This design was run with a modified .lib file in place of the original IHP SG13G2 PDK's. Gate delays, capacitances and power were changed (see the excerpt below), so these are not the results of the original IHP SG13G2. The PDK's .lef, .gds and wire RC files are unchanged.

### src/rtl/prio_rr_scheduler_if.sv
// Request/grant bundle between a set of requesters and prio_rr_scheduler.
// The scheduler takes the slave side; the requester side (or a testbench) takes master.
interface prio_rr_scheduler_if #(
    parameter int N = 8
);
    localparam int IW = (N > 1) ? $clog2(N) : 1;

    logic [N-1:0]  req;
    logic          done;
    logic [N-1:0]  gnt;
    logic [IW-1:0] gnt_idx;
    logic          gnt_valid;
    logic          timeout;

    modport master (
        output req,
        output done,
        input  gnt,
        input  gnt_idx,
        input  gnt_valid,
        input  timeout
    );

    modport slave (
        input  req,
        input  done,
        output gnt,
        output gnt_idx,
        output gnt_valid,
        output timeout
    );
endinterface

### src/rtl/prio_rr_scheduler.sv
// Round-robin single-resource scheduler with an optional hold timeout.
//
//   state | meaning
//   IDLE  | no grant active; next edge grants the first requester at/after ptr
//   BUSY  | grant held steady until done or hold limit, then back to IDLE
//
// A released grant always passes through IDLE for one cycle, so grants are
// at least two cycles apart. MAX_HOLD = 0 disables the hold limit.
module prio_rr_scheduler #(
    parameter int N        = 8,
    parameter int MAX_HOLD = 16
) (
    input  logic          clk,
    input  logic          rst,
    prio_rr_scheduler_if.slave bus
);
    localparam int IW = (N > 1) ? $clog2(N) : 1;
    localparam int CW = (MAX_HOLD > 1) ? $clog2(MAX_HOLD) : 1;
    localparam logic [CW-1:0] CNT_LAST = CW'(MAX_HOLD - 1);
    localparam logic [IW-1:0] IDX_LAST = IW'(N - 1);

    typedef enum logic {
        IDLE = 1'b0,
        BUSY = 1'b1
    } state_t;

    state_t        state_q, state_d;
    logic [IW-1:0] ptr_q, ptr_d;
    logic [IW-1:0] idx_q, idx_d;
    logic [CW-1:0] cnt_q, cnt_d;
    logic          timeout_q, timeout_d;
    logic          sel_found;
    logic [IW-1:0] sel_idx;
    logic          hold_last;

    function automatic int wrap_add(input int a, input int b);
        int s;
        s = a + b;
        return (s >= N) ? (s - N) : s;
    endfunction

    // Search requests cyclically starting at ptr; first hit wins.
    always_comb begin
        sel_found = 1'b0;
        sel_idx   = '0;
        for (int k = 0; k < N; k++) begin
            if (!sel_found && bus.req[wrap_add(int'(ptr_q), k)]) begin
                sel_found = 1'b1;
                sel_idx   = IW'(wrap_add(int'(ptr_q), k));
            end
        end
    end

    assign hold_last = (MAX_HOLD != 0) && (cnt_q == CNT_LAST);

    // Next-state logic: grant issue in IDLE, release (normal or forced) in BUSY.
    always_comb begin
        state_d   = state_q;
        ptr_d     = ptr_q;
        idx_d     = idx_q;
        cnt_d     = cnt_q;
        timeout_d = 1'b0;
        case (state_q)
            IDLE: begin
                cnt_d = '0;
                if (sel_found) begin
                    state_d = BUSY;
                    idx_d   = sel_idx;
                    ptr_d   = (sel_idx == IDX_LAST) ? '0 : sel_idx + 1'b1;
                end
            end
            BUSY: begin
                if (bus.done || hold_last) begin
                    state_d   = IDLE;
                    idx_d     = '0;
                    cnt_d     = '0;
                    timeout_d = !bus.done;
                end else begin
                    cnt_d = cnt_q + 1'b1;
                end
            end
            default: begin
                state_d = IDLE;
                idx_d   = '0;
                cnt_d   = '0;
            end
        endcase
    end

    // State and datapath registers; reset wins over done and req.
    always_ff @(posedge clk) begin
        if (rst) begin
            state_q   <= IDLE;
            ptr_q     <= '0;
            idx_q     <= '0;
            cnt_q     <= '0;
            timeout_q <= 1'b0;
        end else begin
            state_q   <= state_d;
            ptr_q     <= ptr_d;
            idx_q     <= idx_d;
            cnt_q     <= cnt_d;
            timeout_q <= timeout_d;
        end
    end

    assign bus.gnt_valid = (state_q == BUSY);
    assign bus.gnt       = (state_q == BUSY) ? (N'(1) << idx_q) : '0;
    assign bus.gnt_idx   = idx_q;
    assign bus.timeout   = timeout_q;

`ifndef SYNTHESIS
    logic grant_issue;
    int   run_len;
    int   wait_cnt [N];

    assign grant_issue = (state_q == IDLE) && sel_found;

    // Length of the current grant so far, for the hold-limit check.
    always_ff @(posedge clk) begin
        if (rst || !bus.gnt_valid) run_len <= 0;
        else                       run_len <= run_len + 1;
    end

    // Grants issued to others while requester i keeps its request high.
    always_ff @(posedge clk) begin
        for (int i = 0; i < N; i++) begin
            if (rst || !bus.req[i] || (grant_issue && sel_idx == IW'(i))) wait_cnt[i] <= 0;
            else if (grant_issue)                                        wait_cnt[i] <= wait_cnt[i] + 1;
        end
    end

    a_onehot: assert property (@(posedge clk) disable iff (rst) $onehot0(bus.gnt));
    a_valid:  assert property (@(posedge clk) disable iff (rst) bus.gnt_valid == (bus.gnt != '0));
    a_idx:    assert property (@(posedge clk) disable iff (rst) bus.gnt_valid |-> bus.gnt[bus.gnt_idx]);
    a_req:    assert property (@(posedge clk) disable iff (rst)
                  (bus.gnt_valid && !$past(bus.gnt_valid)) |-> (($past(bus.req) & bus.gnt) != '0));
    a_hold:   assert property (@(posedge clk) disable iff (rst)
                  ((MAX_HOLD != 0) && bus.gnt_valid) |-> (run_len < MAX_HOLD));

    for (genvar g = 0; g < N; g++) begin : g_fair
        a_fair: assert property (@(posedge clk) disable iff (rst) wait_cnt[g] < N);
    end
`endif
endmodule

### src/flat_wrapper.sv
// flat-port wrapper written by rule: the top's interface ports become plain ports
module prio_rr_scheduler_flat 
#(
    parameter int N        = 8,
    parameter int MAX_HOLD = 16
)
  (clk, rst, bus_req, bus_done, bus_gnt, bus_gnt_idx, bus_gnt_valid, bus_timeout);
  prio_rr_scheduler_if #(.N(N)) bus_i ();
  input  logic clk;
  input  logic rst;
  input wire logic [$bits(bus_i.req)-1:0] bus_req;
  input wire logic [$bits(bus_i.done)-1:0] bus_done;
  output wire logic [$bits(bus_i.gnt)-1:0] bus_gnt;
  output wire logic [$bits(bus_i.gnt_idx)-1:0] bus_gnt_idx;
  output wire logic [$bits(bus_i.gnt_valid)-1:0] bus_gnt_valid;
  output wire logic [$bits(bus_i.timeout)-1:0] bus_timeout;
  assign bus_i.req = bus_req;
  assign bus_i.done = bus_done;
  assign bus_gnt = bus_i.gnt;
  assign bus_gnt_idx = bus_i.gnt_idx;
  assign bus_gnt_valid = bus_i.gnt_valid;
  assign bus_timeout = bus_i.timeout;
  prio_rr_scheduler #(.N(N), .MAX_HOLD(MAX_HOLD)) u_core (.clk(clk), .rst(rst), .bus(bus_i));
endmodule
### config.mk
export PLATFORM = ihp-sg13g2
export DESIGN_NAME = prio_rr_scheduler_flat
export DESIGN_NICKNAME = d
export VERILOG_FILES = /design/src/rtl/prio_rr_scheduler_if.sv /design/src/rtl/prio_rr_scheduler.sv /design/src/flat_wrapper.sv
export SDC_FILE = /design/constraint.sdc
export NUM_CORES = 1
export LEC_CHECK = 0
export BUFFER_PORTS_ARGS = -buffer_cell sg13g2_buf_2
export CAP_MARGIN = 20
export CORE_MARGIN = 20
export CORE_UTILIZATION = 43
export DETAILED_ROUTE_END_ITERATION = 8
export LIB_FILES = /design/modified/sg13g2_stdcell_typ_1p20V_25C.lib
export PLACE_DENSITY_LB_ADDON = 0.12
export REMOVE_ABC_BUFFERS = 1
export SYNTH_ARGS = -nofsm -noshare
export SYNTH_HDL_FRONTEND = slang
export SYNTH_SLANG_ARGS = --single-unit
export TNS_END_PERCENT = 5
### constraint.sdc
create_clock -name clk -period 2.45 [get_ports clk]
set_input_delay 0 -clock clk [delete_from_list [all_inputs] [get_ports clk]]
set_output_delay 0 -clock clk [all_outputs]
set_load 0.05 [all_outputs]
### ihp-sg13g2_excerpts/config.mk
# From ihp-sg13g2/config.mk (excerpt)
# A value set with ?= is a default, which the design's own settings replace.
export DONT_USE_CELLS += \
sg13g2_lgcp_1 \
sg13g2_sighold \
sg13g2_slgcp_1 \
sg13g2_dfrbp_2
export IO_PLACER_V ?= Metal2
export IO_PLACER_H ?= Metal3
export MIN_ROUTING_LAYER    ?= Metal2
export MAX_ROUTING_LAYER    ?= Metal5
### ihp-sg13g2_excerpts/tech.lef
# From ihp-sg13g2/lef/sg13g2_tech.lef (excerpt)
LAYER Metal1
  TYPE ROUTING ;
  DIRECTION HORIZONTAL ;
  PITCH 0.42 ;
  WIDTH 0.16 ;
END Metal1
LAYER Metal2
  TYPE ROUTING ;
  DIRECTION VERTICAL ;
  PITCH 0.48 ;
  WIDTH 0.20 ;
END Metal2
LAYER Metal3
  TYPE ROUTING ;
  DIRECTION HORIZONTAL ;
  PITCH 0.42 ;
  WIDTH 0.20 ;
END Metal3
LAYER Metal4
  TYPE ROUTING ;
  DIRECTION VERTICAL ;
  PITCH 0.48 ;
  WIDTH 0.20 ;
END Metal4
LAYER Metal5
  TYPE ROUTING ;
  DIRECTION HORIZONTAL ;
  PITCH 0.42 ;
  WIDTH 0.20 ;
END Metal5
# From ihp-sg13g2/lef/sg13g2_stdcell.lef (excerpt)
SITE CoreSite
  CLASS CORE ;
  SIZE 0.48 BY 3.78 ;
END CoreSite
### ihp-sg13g2_excerpts/setRC.tcl
# From ihp-sg13g2/setRC.tcl (excerpt)
# kohm/um and pF/um, for estimates until the routed wires are extracted.
set_layer_rc -layer Metal2 -resistance 2.53519E-03 -capacitance 1.69121E-04
set_layer_rc -layer Metal3 -resistance 1.54329E-03 -capacitance 1.82832E-04
set_layer_rc -layer Metal4 -resistance 6.31424E-04 -capacitance 1.66454E-04
set_layer_rc -layer Metal5 -resistance 6.84051E-04 -capacitance 8.57431E-05
set_wire_rc -signal -resistance 2.07259E-03 -capacitance 1.73072E-04
set_wire_rc -clock -resistance 2.48603E-03 -capacitance 1.44812E-04
### ihp-sg13g2_excerpts/modified/cells.lib
/* modified .lib (not the original values) */
/* An excerpt, not the whole library; the values are the modified ones that the flow read. Cells:
   for some kinds of gate, the type with the most total area after synthesis of the first run. Some
   cells of the worst setup path after synthesis of the first run are included. Some of that path's
   arcs have their delay table, with only the index points near the path's slews and loads. Where
   several tables fit an arc's edges, the slowest sets its delay; tables that set no delay on this
   path are left out. Further tables are examples, with their first few index points only.
   Everything else is left out. */
/* /design/modified/sg13g2_stdcell_typ_1p20V_25C.lib (modified) */
library (sg13g2_stdcell_typ_1p20V_25C) {
  delay_model : table_lookup;
  capacitive_load_unit (1,pf);
  leakage_power_unit : "1pW";
  time_unit : "1ns";
  voltage_unit : "1V";
  nom_voltage : 1.2;
  power_lut_template (POWER_7x7ds1) {
    variable_1 : input_transition_time;
    variable_2 : total_output_net_capacitance;
  }
  lu_table_template (TIMING_DELAY_7x7ds1) {
    variable_1 : input_net_transition;
    variable_2 : total_output_net_capacitance;
  }
  power_lut_template (passive_POWER_7x1ds1) {
    variable_1 : input_transition_time;
  }
  cell (sg13g2_a21oi_1) {
    area : 9.072;
    cell_leakage_power : 103.029;
    pin (Y) {
      direction : "output";
      function : "!((A1*A2)+B1)";
    }
    pin (A1) {
      direction : "input";
      capacitance : 0.00385782;
    }
    pin (A2) {
      direction : "input";
      capacitance : 0.00390335;
    }
    pin (B1) {
      direction : "input";
      capacitance : 0.00368421;
    }
  }
  cell (sg13g2_a22oi_1) {
    area : 10.8486;
    pin (Y) {
      direction : "output";
      function : "!((A1*A2)+(B1*B2))";
      timing () {
        related_pin : "A1";
        timing_sense : negative_unate;
        timing_type : combinational;
        when : "(A2 * B1)";
        cell_fall (TIMING_DELAY_7x7ds1) {
          index_1 ("0.0966, 0.174, 0.3294");
          index_2 ("0.001, 0.0234");
          values ( \
            "0.0928252, 0.221685", \
            "0.117689, 0.267325", \
            "0.1527, 0.340157" \
          );
        }
      }
    }
    pin (A1) {
      direction : "input";
      capacitance : 0.00397262;
    }
    pin (A2) {
      direction : "input";
      capacitance : 0.00396248;
    }
    pin (B1) {
      direction : "input";
      capacitance : 0.00388847;
    }
    pin (B2) {
      direction : "input";
      capacitance : 0.0038597;
    }
  }
  cell (sg13g2_and2_1) {
    area : 9.072;
    cell_leakage_power : 75.6855;
    pin (X) {
      direction : "output";
      function : "(A*B)";
    }
    pin (A) {
      direction : "input";
      capacitance : 0.00277139;
    }
    pin (B) {
      direction : "input";
      capacitance : 0.00276437;
    }
  }
  cell (sg13g2_and2_2) {
    area : 10.8864;
    pin (X) {
      direction : "output";
      function : "(A*B)";
      timing () {
        related_pin : "B";
        timing_sense : positive_unate;
        timing_type : combinational;
        cell_fall (TIMING_DELAY_7x7ds1) {
          index_1 ("0.0186, 0.0966, 0.174");
          index_2 ("0.001, 0.0468");
          values ( \
            "0.0670473, 0.125254", \
            "0.102731, 0.161719", \
            "0.128006, 0.188823" \
          );
        }
      }
    }
    pin (A) {
      direction : "input";
      capacitance : 0.00276712;
    }
    pin (B) {
      direction : "input";
      capacitance : 0.00278301;
    }
  }
  cell (sg13g2_buf_16) {
    area : 45.36;
    cell_leakage_power : 789.672;
    pin (X) {
      direction : "output";
      function : "A";
      timing () {
        related_pin : "A";
        timing_sense : positive_unate;
        timing_type : combinational;
        cell_rise (TIMING_DELAY_7x7ds1) {
          index_1 ("0.0966, 0.174, 0.3294");
          index_2 ("0.001, 0.3744");
          values ( \
            "0.102971, 0.185654", \
            "0.129829, 0.214729", \
            "0.168885, 0.258468" \
          );
        }
      }
    }
    pin (A) {
      direction : "input";
      capacitance : 0.0175614;
    }
  }
  cell (sg13g2_dfrbpq_1) {
    area : 48.9888;
    cell_leakage_power : 275.679;
    pin (Q) {
      direction : "output";
      function : "IQ";
      timing () {
        related_pin : "CLK";
        timing_sense : non_unate;
        timing_type : rising_edge;
        cell_rise (TIMING_DELAY_7x7ds1) {
          index_1 ("0.0186, 0.0966, 0.174");
          index_2 ("0.001, 0.0234, 0.039");
          values ( \
            "0.221963, 0.31461, 0.376118", \
            "0.275314, 0.368777, 0.43045", \
            "0.311764, 0.405055, 0.466713" \
          );
        }
      }
    }
    pin (CLK) {
      direction : "input";
      capacitance : 0.00274198;
      internal_power () {
        rise_power (passive_POWER_7x1ds1) {
          index_1 ("0.0186, 0.0966, 0.174");
          values ( \
            "0.0129248, 0.0124728, 0.0125037" \
          );
        }
      }
    }
    pin (D) {
      direction : "input";
      capacitance : 0.00140542;
    }
    pin (RESET_B) {
      direction : "input";
      capacitance : 0.00503579;
    }
    ff (IQ,IQN) {
      clear : "RESET_B'";
      clocked_on : "CLK";
      next_state : "D";
    }
  }
  cell (sg13g2_inv_1) {
    area : 5.4432;
    cell_leakage_power : 52.2927;
    pin (Y) {
      direction : "output";
      function : "!(A)";
      timing () {
        related_pin : "A";
        timing_sense : negative_unate;
        timing_type : combinational;
        cell_rise (TIMING_DELAY_7x7ds1) {
          index_1 ("0.0186, 0.0966");
          index_2 ("0.001, 0.0234");
          values ( \
            "0.0195365, 0.0806521", \
            "0.0378417, 0.12101" \
          );
        }
      }
    }
    pin (A) {
      direction : "input";
      capacitance : 0.00298215;
    }
  }
  cell (sg13g2_mux4_1) {
    area : 38.1024;
    cell_leakage_power : 306.884;
    pin (X) {
      direction : "output";
      function : "(A0*(!S0*!S1))+(A1*(S0*!S1))+(A2*(!S0*S1))+(A3*(S0*S1))";
      timing () {
        related_pin : "S0";
        timing_sense : negative_unate;
        timing_type : combinational;
        when : "(A2 * !A3 * S1)";
        cell_fall (TIMING_DELAY_7x7ds1) {
          index_1 ("0.0186, 0.0966");
          index_2 ("0.001, 0.0234");
          values ( \
            "0.268872, 0.380575", \
            "0.323511, 0.435019" \
          );
        }
      }
      internal_power () {
        related_pin : "S1";
        rise_power (POWER_7x7ds1) {
          index_1 ("0.0186, 0.0966");
          index_2 ("0.001, 0.0234, 0.039");
          values ( \
            "0.00751083, 0.00781303, 0.00785918", \
            "0.00780717, 0.00817319, 0.00819723" \
          );
        }
      }
    }
    pin (A0) {
      direction : "input";
      capacitance : 0.00325541;
    }
    pin (A1) {
      direction : "input";
      capacitance : 0.0032289;
    }
    pin (A2) {
      direction : "input";
      capacitance : 0.00325383;
    }
    pin (A3) {
      direction : "input";
      capacitance : 0.00332609;
    }
    pin (S0) {
      direction : "input";
      capacitance : 0.00965107;
    }
    pin (S1) {
      direction : "input";
      capacitance : 0.00587112;
    }
  }
  cell (sg13g2_nand2_1) {
    area : 7.2576;
    cell_leakage_power : 68.2463;
    pin (Y) {
      direction : "output";
      function : "!(A*B)";
    }
    pin (A) {
      direction : "input";
      capacitance : 0.00357855;
    }
    pin (B) {
      direction : "input";
      capacitance : 0.00369287;
    }
  }
  cell (sg13g2_nand3_1) {
    area : 9.072;
    pin (Y) {
      direction : "output";
      function : "!(A*B*C)";
      timing () {
        related_pin : "B";
        timing_sense : negative_unate;
        timing_type : combinational;
        cell_rise (TIMING_DELAY_7x7ds1) {
          index_1 ("0.0186, 0.0966");
          index_2 ("0.001, 0.0234");
          values ( \
            "0.0301279, 0.0949572", \
            "0.0581879, 0.139151" \
          );
        }
      }
    }
    pin (A) {
      direction : "input";
      capacitance : 0.00357091;
    }
    pin (B) {
      direction : "input";
      capacitance : 0.00373177;
    }
    pin (C) {
      direction : "input";
      capacitance : 0.00369417;
    }
  }
  cell (sg13g2_nor2_1) {
    area : 7.2576;
    cell_leakage_power : 51.4126;
    pin (Y) {
      direction : "output";
      function : "!(A+B)";
      internal_power () {
        related_pin : "B";
        rise_power (POWER_7x7ds1) {
          index_1 ("0.0186, 0.0966");
          index_2 ("0.001, 0.0234");
          values ( \
            "0.00145998, 0.00173305", \
            "0.00140546, 0.0015675" \
          );
        }
      }
    }
    pin (A) {
      direction : "input";
      capacitance : 0.0040441;
    }
    pin (B) {
      direction : "input";
      capacitance : 0.00388235;
    }
  }
  cell (sg13g2_nor4_2) {
    area : 21.7728;
    pin (Y) {
      direction : "output";
      function : "!(A+B+C+D)";
      timing () {
        related_pin : "A";
        timing_sense : negative_unate;
        timing_type : combinational;
        cell_rise (TIMING_DELAY_7x7ds1) {
          index_1 ("0.0186, 0.0966");
          index_2 ("0.001, 0.0468");
          values ( \
            "0.125661, 0.436309", \
            "0.154426, 0.465696" \
          );
        }
      }
    }
    pin (A) {
      direction : "input";
      capacitance : 0.00765931;
    }
    pin (B) {
      direction : "input";
      capacitance : 0.00760382;
    }
    pin (C) {
      direction : "input";
      capacitance : 0.00754384;
    }
    pin (D) {
      direction : "input";
      capacitance : 0.00736018;
    }
  }
  cell (sg13g2_o21ai_1) {
    area : 9.072;
    cell_leakage_power : 91.1808;
    pin (Y) {
      direction : "output";
      function : "!((A1+A2)*B1)";
      timing () {
        related_pin : "A1";
        timing_sense : negative_unate;
        timing_type : combinational;
        cell_fall (TIMING_DELAY_7x7ds1) {
          index_1 ("0.174, 0.3294");
          index_2 ("0.001, 0.0234");
          values ( \
            "0.111459, 0.25581", \
            "0.138223, 0.315641" \
          );
        }
      }
    }
    pin (A1) {
      direction : "input";
      capacitance : 0.00370871;
    }
    pin (A2) {
      direction : "input";
      capacitance : 0.00367466;
    }
    pin (B1) {
      direction : "input";
      capacitance : 0.00353059;
    }
  }
  cell (sg13g2_or4_1) {
    area : 14.5152;
    cell_leakage_power : 67.0189;
    pin (X) {
      direction : "output";
      function : "(A+B+C+D)";
      timing () {
        related_pin : "B";
        timing_sense : positive_unate;
        timing_type : combinational;
        cell_fall (TIMING_DELAY_7x7ds1) {
          index_1 ("0.0186, 0.0966, 0.174");
          index_2 ("0.001, 0.0234");
          values ( \
            "0.177698, 0.262893", \
            "0.203694, 0.289042", \
            "0.223104, 0.30905" \
          );
        }
      }
    }
    pin (A) {
      direction : "input";
      capacitance : 0.00351948;
    }
    pin (B) {
      direction : "input";
      capacitance : 0.00339612;
    }
    pin (C) {
      direction : "input";
      capacitance : 0.00335157;
    }
    pin (D) {
      direction : "input";
      capacitance : 0.00323991;
    }
  }
  cell (sg13g2_tiehi) {
    area : 7.2576;
    cell_leakage_power : 32.517;
    pin (L_HI) {
      direction : "output";
      function : "1";
    }
  }
  cell (sg13g2_xor2_1) {
    area : 14.5152;
    cell_leakage_power : 162.639;
    pin (X) {
      direction : "output";
      function : "(A^B)";
      timing () {
        related_pin : "A";
        timing_sense : non_unate;
        timing_type : combinational;
        cell_rise (TIMING_DELAY_7x7ds1) {
          index_1 ("0.0186, 0.0966");
          index_2 ("0.001, 0.0234");
          values ( \
            "0.071646, 0.232614", \
            "0.106554, 0.272996" \
          );
        }
      }
    }
    pin (A) {
      direction : "input";
      capacitance : 0.00735395;
    }
    pin (B) {
      direction : "input";
      capacitance : 0.00657358;
    }
  }
}
The following results are with the modified .lib, not the original.
# Yosys cells after proc, flatten, opt, wreduce, memory -nomap -nowiden
# Cells that the tools add are included.
# word_totals
elab_cells,122
reg_bits,12
input_bits,11
# classes
bitwise_logic,2
eq_ne,4
n_addsub,17
n_reduce_logical,19
n_lt_le_gt_ge,16
n_mux,58
shift,1
# op_table
cell,count
$lt A32 B5 Y1 const B,8
$mux W32,8
$ge A32 B5 Y1 const B,7
$sub A32 B5 Y32 const B,7
$mux W3,11
$mux W1,26
$bmux W1 S3,8
$add A3 B3 Y4 const B,4
$add A3 B2 Y4 const B,2
$logic_not A1 Y1,8
$mux W8,1
$pmux W4 S2,1
$shl A1 B3 Y8 const A,1
$logic_and A1 B1 Y1,7
$pmux W3 S2,1
$sub A3 B4 Y5 const B,1
$add A3 B1 Y4 const B,1
$add A4 B1 Y4 const B,1
$eq A4 B4 Y1 const B,1
$ge A3 B4 Y1 const B,1
$mux W4,1
$reduce_and A2 Y1,2
$add A3 B1 Y3 const B,1
$eq A3 B3 Y1 const B,1
other kinds (6),7

# Logic depth before layout (Yosys ltp)
# Gate-level depths: netlist of the first run.
# depth
word_depth,29
depth_mapped,12

# Worst setup path after synthesis of the first run
# OpenSTA, ideal clock, no wires.
# synth_path
path_type,reg2reg
from,register u_core.ptr_q[1]
to,register u_core.ptr_q[2]
slack_ps,123
stages_incl_launch_ff,11
t_required_ps,2276
arrival_time_ps,2153
cell_sequence,dfrbpq_1 > buf_16 > mux4_1 > and2_2 > or4_1 > nor4_2 > a22oi_1 > o21ai_1 > o21ai_1 > or4_1 > nand3_1
# synth_between
elab_chain_len,29
# synth_rtl
element,line,text
"start, declared",prio_rr_scheduler.sv:28,"logic [IW-1:0] ptr_q, ptr_d;"
"start signal, assigned",prio_rr_scheduler.sv:100,ptr_q <= ptr_d;
branches (longest 29 deep; another with $sub A32 B5 Y32),--,
# Parallel ways; which one is timed is not known. The select of a mux whose other input is x is not followed.
# A chain may end at the register's enable or synchronous reset.

# Final worst setup path of the first run
# layout_path
from,register u_core.ptr_q[1]
to,register u_core.ptr_q[1]
# Same word-level chain as after synthesis.

# Cells and area after synthesis of the first run, for the excerpt's cell types
# synth_cells_by_type
cell_type,count,area_um2
dfrbpq_1,12,587.9
mux4_1,9,342.9
nor2_1,29,210.5
o21ai_1,17,154.2
a21oi_1,16,145.2
a22oi_1,9,97.6
buf_16,2,90.7
nand2_1,12,87.1
and2_1,6,54.4
nand3_1,6,54.4
or4_1,3,43.5
xor2_1,3,43.5
inv_1,5,27.2
nor4_2,1,21.8
and2_2,1,10.9
tiehi,1,7.3
other types (17),78,883.6
all cells,210,2862.8

# Worst setup path after synthesis of the first run, arc by arc
# OpenSTA, ideal clock, no wires.
# synth_path_start
path_type,reg2reg
launch_clock_arrival_ns,0.0000
# synth_arcs
cell_type,arc,edges,in_slew_ns,output_load_pF,arc_delay_ns
dfrbpq_1,CLK->Q,rise->rise,0.0000,0.0179,0.2788
buf_16,A->X,rise->rise,0.1162,0.0726,0.1257
mux4_1,S0->X,rise->fall,0.0396,0.0100,0.3287
and2_2,B->X,fall->fall,0.0829,0.0145,0.1138
or4_1,B->X,fall->fall,0.0352,0.0118,0.2244
nor4_2,A->Y,fall->rise,0.0700,0.0112,0.2141
a22oi_1,A1->Y,rise->fall,0.1943,0.0069,0.1632
o21ai_1,A2->Y,fall->rise,0.1160,0.0150,0.2456
o21ai_1,A1->Y,rise->fall,0.2344,0.0114,0.1947
or4_1,B->X,fall->fall,0.1348,0.0036,0.2232
nand3_1,B->Y,fall->rise,0.0439,0.0014,0.0405
# synth_path_end
arrival_time_ns,2.1529
t_required_ns,2.2757
slack_ns,0.1228

The following results are with the modified .lib, not the original.
==> results.md, run 1 <==
- Initial Utilization: 0.467
- Post-layout min period: 2.37 ns
- Count of final setup violators: 0
- WL per Instance: 23.1 microns
- IO Port Bufs: 23
- Static Leak: 101 nW
- Routed wire length: 6.85 mm
- Cell Area, Synth: 2860 sq um
- Critical path peak fanout: 7
- CP Data Required Time: 2.47 ns
- Power per cell area: 398 nW/um^2
- CTS Hold Bufs: 0
- Hpwl dp: 5.10 mm
- Cells after synthesis: 210
- Syn_area_per_cell: 13.6 sq um
- Initial antenna violation count: 0
- Placement Cell Area: 3330 sq um
- Setup crit start kind: register
- Finished layout cell area: 3650 sq um
- FF+latch count, synth: 12
- Routability cong.: 0.482
- First-pass GRT wire length: 10.4 mm
- Core area: 6130 sq um
- Nets: 310
- Grt total ovfl: 0
- Tap cells: 0
- Period utilization: 0.967
- Area leader, netlist: dfrbpq_1
- CTS tree: built
- Max cap viols: 0
- CTS buffer count: 3
- Routed Antenna Nets: 0
- Worst-Skew Late Latency: 0.19 ns
- Largest net degree at the start of global routing: 9
- Slew margin rel.: 0.890
- Full die area: 14800 sq um
- Arr. time, crit path: 2.39 ns
- DR iter-0 viols: 152
- Row count: 20
- WS Path Type: reg -> reg
- Worst slew pin tran: 0.276 ns
- Yosys top cell area share: 0.205
- Max-fanout violation count: 0
- Hold Slack: 0.0430 ns
- Clk pin slew, worst setup/hold paths: 0.05 ns
- Final hold violations: 0
- Fill cells: 353
- Commonest cells post-synth: nor2_1 (29), o21ai_1 (17), a21oi_1 (16), dfrbpq_1 (12), nand2_1 (12)
- Post-synthesis sequential area ratio: 0.205
- Ant diodes: 0
- GRT Resource Usage Total: 0.0610
- Dpl ws: -0.000281 ns
- Vias per inst: 6.15
- Pwr Total: 0.00145 W
- Fraction of layout cells with a size suffix above 1: 0.205
- CTS Sinks: 12
- Final core occ: 0.595
- Clock root cell: buf_4
- Setup WS post-layout: 0.0798 ns
- Synth area leaders: dfrbpq_1 (21%), mux4_1 (12%), nor2_1 (7.4%), mux2_1 (5.7%), o21ai_1 (5.4%)
- Vias in the first global route: 1835
- Area grow syn2layout: 27.4%
- CP endpoint kind: register
- Worst Clk Skew: 0.00676 ns
- Total number of vias: 1828
- Distinct cells, synth: 33
- Ys flop type: dfrbpq_1
- F_max: 0.422 GHz
- Residual DRC: 0
- H-tree levels: 1
- Most common cell in the synthesized netlist: nor2_1
- # IOs: 24
- Pre-antenna DRT Iters: 4
- Worst Hold Class: in -> reg
- Clock Tree Buf Depth: 2
- VDD IR max: 3700 uV
- Final Max Tran Viols: 0
- Die W: 122 microns
- Syn. warnings: 1
- Die H: 122 microns
- Run status: finished, final reports clean
[timing repair]
| action | CTS | global route |
|---|---|---|
| pin swaps | 2 | 17 |
| gates resized for setup | 3 | 17 |
| setup buffers | 1 | 20 |
| endpoints found under the setup margin | 2 | 6 |
[path summary, 6_finish.rpt]
path              cells after the start            start  slack [ns]                     to
setup / recovery                     13  u_core.ptr_q[1]        0.08        u_core.ptr_q[1]
hold / removal                        2              rst        0.04  u_core.bus.gnt_idx[2]
setup reg to reg                     13  u_core.ptr_q[1]        0.08        u_core.ptr_q[1]
hold reg to reg                       2  u_core.cnt_q[3]        0.46     u_core.bus.timeout
[worst max-delay path: stages (launching register included)]
cell	delay, ns
dfrbpq_2	0.29
buf_8	0.11
buf_8	0.10
buf_2	0.11
nand3b_1	0.10
a21oi_2	0.12
or4_1	0.26
nor4_2	0.20
a22oi_1	0.19
o21ai_1	0.15
buf_2	0.15
o21ai_1	0.15
nor3_1	0.17
o21ai_1	0.11
[stage by stage]
step / std cells / TNS, ns
2_1_floorplan: 206 / -3.63
3_3_place_gp: 273 / -0.0521
3_5_place_dp: 273 / -0.000281
4_1_cts: 277 / 0
5_1_grt: 297 / -0.0962
6_report: 297 / 0
[routing by layer]
| layer | wire [microns] | share of wire | track usage | vias to the layer above |
|---|---|---|---|---|
| Metal5 | 0 | 0 | 0 | - |
| Metal1 | - | - | - | 954 |
| Metal4 | 425 | 0.062 | 0.00653 | 0 |
| Metal2 | 3670 | 0.54 | 0.149 | 818 |
| Metal3 | 2760 | 0.40 | 0.0954 | 56 |
[where the power goes]
part           internal [W]  switching, W  total [W]
Sequential         0.000372     0.0000331   0.000405
Clock             0.0000297     0.0000396  0.0000694
Combinational      0.000383      0.000595   0.000978
Total              0.000784      0.000668    0.00145
[kinds of logic after synthesis]
logic type	share of synthesized area
muxes	0.177
DFF	0.205
other	0.00254
buffers and inverters	0.0818
AOI/OAI and AO/OA	0.172
and+or+nand+nor	0.342
xor gates and xnor gates	0.0203
[state kept, by name, summed over array words and instances (netlist names)]
name / cells
u_core.cnt_q: 4
u_core.bus.gnt_idx: 3
u_core.bus.gnt_valid: 1
u_core.bus.timeout: 1
u_core.ptr_q: 3
[cells in the final DEF (no fill, tap or decap), drive strengths merged]
cell    instances
nand2b          8
and2            7
nand3           6
inv             5
tiehi          12
nor2b          10
nor4            7
a21oi          16
a21o            4
or3             3
a221oi          3
dfrbpq         12
a22oi           9
and3            1
and4            2
nor3            7
mux2            9
buf            91
nor2           29
xor2            3
mux4            9
nand4           3
o21ai          17
nand3b          5
or2             3
or4             3
xnor2           1
nand2          12
[final cells by class]
class / instances / area, sq um / area share
clock buffers: 3 / 43.5 / 0.0119
inverters: 5 / 27.2 / 0.00746
multi-input cells: 177 / 2100 / 0.576
flip-flops and latches: 12 / 593 / 0.163
tie cells: 12 / 87.1 / 0.0239
repair buffers: 88 / 795 / 0.218
Power figures use the tool's default switching activity.
==> run 2, diff against run 1 <==
clock period = 2.95 ns   (was 2.45 ns; I/O delays follow)
The following results are with the modified .lib, not the original.
==> run 2 against run 1 <==
Effect of this change:
- sequential power is 15% lower
- critical path depth is 3 lower
- clock-buffer cell count stayed put
- sequential share of layout area is 2.4 points higher
- clock power is 14% lower
- first-iteration DRC count is 5.9% lower
- total power is 25% lower
- non-clock buffer count is 46 lower
- largest cell class unchanged
==> results.md, run 2 (synthesized netlist as in run 1, its figures left out) <==
- Run status: finished, final reports clean
- Static Leak: 113 nW (+12%)
- Pwr Total: 0.00108 W (-25%)
- Hpwl dp: 4.79 mm (-6.2%)
- Routability cong.: 0.477 (-1.0%)
- Layout Cells excl Fill: 251 (-15%)
- Worst R2R Setup Slack: 0.27 ns (+0.19 ns)
- Pre-antenna DRT Iters: 4 (unchanged)
- Placement Cell Area: 3120 sq um (-6.5%)
- Core area: 6130 sq um (unchanged)
- Final hold violations: 0 (unchanged)
- Routed Antenna Nets: 0 (unchanged)
- Die W: 122 microns (unchanged)
- Tap cells: 0 (unchanged)
- WP buf/inv: 1 (-3)
- H-tree levels: 1 (unchanged)
- Initial antenna violation count: 0 (unchanged)
- IO Port Bufs: 23 (unchanged)
- Worst Hold Class: in -> reg
- Max incr delay on CP: 0.39 ns (+0.10 ns)
- Setup WS post-layout: 0.273 ns (+0.193 ns)
- Period utilization: 0.907 (-0.0601)
- Full die area: 14800 sq um (unchanged)
- Cell family with most CP delay: compound AO/OA/AOI/OAI gates
- Initial Utilization: 0.467 (unchanged)
- Fin Setup TNS: 0 ns (unchanged)
- Residual DRC: 0 (unchanged)
- Placed Cells: 248 (-9.2%)
- Metal2 wire length: 3.17 mm (-14%)
- F_max: 0.374 GHz (-11%)
- WL Metal3: 2.68 mm (-2.8%)
- Worst slew pin tran: 0.437 ns (+0.161 ns)
- VDD IR max: 2920 uV (-21%)
- GRT Resource Usage Total: 0.0571 (-0.00396)
- Vias per inst: 6.45 (+4.8%)
- Origin of the critical flop-to-flop path: u_core.ptr_q[1]
- Crit-path cells: buf_1, mux2_1, nor4_1, nor3_1, nor4_2, a22oi_1, o21ai_1, o21ai_1, o21ai_1, nand3_1
- Max-fanout violation count: 0 (unchanged)
- R2R Path End: u_core.ptr_q[2]
- Critical path peak fanout: 8 (+1)
- WS Path Type: reg -> reg
- RSZ-0062 raised after global routing: no
- DR iter-0 viols: 143 (-5.9%)
- WL per Instance: 24.0 microns (+3.9%)
- CP endpoint kind: register
- Setup crit start kind: register
- Slew margin rel.: 0.826 (-0.0640)
- Reg2Reg Depth: 10 (-3)
- Fill cells: 389 (+10%)
- Max cap viols: 0 (unchanged)
- Ant diodes: 0 (unchanged)
- Nets: 264 (-15%)
- Arr. time, crit path: 2.68 ns (+0.29 ns)
- CP Data Required Time: 2.95 ns (+0.48 ns)
- Final Max Tran Viols: 0 (unchanged)
- Post-layout min period: 2.68 ns (+0.307 ns)
- Dpl ws: 0.221 ns (+0.221 ns)
- # IOs: 24 (unchanged)
- Worst-Skew Late Latency: 0.19 ns (about the same)
- Fraction of layout cells with a size suffix above 1: 0.127 (-0.0779)
- Commonest cells after routing, fill and taps aside: nor2_1 (29), buf_2 (24), o21ai_1 (17)
- Area grow syn2layout: 10.5%
- CTS buffer count: 3 (unchanged)
- Most common cell after layout, fill and taps aside: nor2_1
- Metal4 wire len: 161 microns (-62%)
- Clock root cell: buf_4
- Die H: 122 microns (unchanged)
- Most frequent CP cell: o21ai_1
- Max reg flops: 4 (unchanged)
- Stages on worst setup path: 10 (-3)
- Crit-path slowest cell: dfrbpq_2
- Reg with most FFs: u_core.cnt_q
- Clk pin slew, worst setup/hold paths: 0.05 ns (about the same)
- Worst Clk Skew: 0.00628 ns (-0.000481 ns)
- Row count: 20 (unchanged)
- CP Launch Point: u_core.ptr_q[1]
- Finished layout cell area: 3160 sq um (-13%)
- CTS tree: built
- CTS Sinks: 12 (unchanged)
- Hold_sp: rst
- First-pass GRT wire length: 9.73 mm (-6.8%)
- DR top layer: Metal4
- Worst Setup EP: u_core.ptr_q[2]
- Grt total ovfl: 0 (unchanged)
- Total number of vias: 1619 (-11%)
- Clock Tree Buf Depth: 2 (unchanged)
- Vias in the first global route: 1667 (-9.2%)
- Largest net degree at the start of global routing: 9 (unchanged)
- Power per cell area: 343 nW/um^2 (-14%)
- Count of final setup violators: 0 (unchanged)
- Routed wire length: 6.01 mm (-12%)
run 2: layout make-up:
| class | instances | area (sq um) | area share |
|---|---|---|---|
| Multi-Input combinational cell | 177 | 2030 | 0.643 |
| Sequential cell | 12 | 590 | 0.186 |
| Timing Repair Buffer | 42 | 381 | 0.120 |
| Tie cell | 12 | 87.1 | 0.0275 |
| Clock buffer | 3 | 43.5 | 0.0138 |
| Inverter | 5 | 27.2 | 0.00861 |
run 2: power breakdown:
part / internal, W / switching, W
Sequential: 0.000307 / 0.0000369
Clock: 0.0000247 / 0.0000352
Combinational: 0.000258 / 0.000423
run 2: what timing repair did:
action / CTS / global route
setup endpoints to repair: 0 / 2
setup buffers: 0 / 0
gates resized for setup: 0 / 1
hold buffers: 0 / 0
run 2: worst min path at each step:
stage                                       end  cells after the start
final                     u_core.bus.gnt_idx[2]                      2
after global routing      u_core.bus.gnt_idx[2]                      2
after CTS                 u_core.bus.gnt_idx[2]                      2
after detailed placement  u_core.bus.gnt_idx[2]                      2
after global placement    u_core.bus.gnt_idx[2]                      2
after floorplan           u_core.bus.gnt_idx[0]                      1
run 2: stage by stage:
step                 util  hold WS (ns)
CTS                 0.515        0.0367
global placement    0.508         0.250
detailed placement  0.508         0.251
finish              0.516        0.0370
floorplan               -        0.0742
global route        0.516        0.0389
run 2: layer usage:
layer   track usage  vias to the layer above
Metal1            -                      857
Metal2        0.141                      728
Metal3       0.0921                       34
Metal4     0.000653                        0
Metal5            0                        -
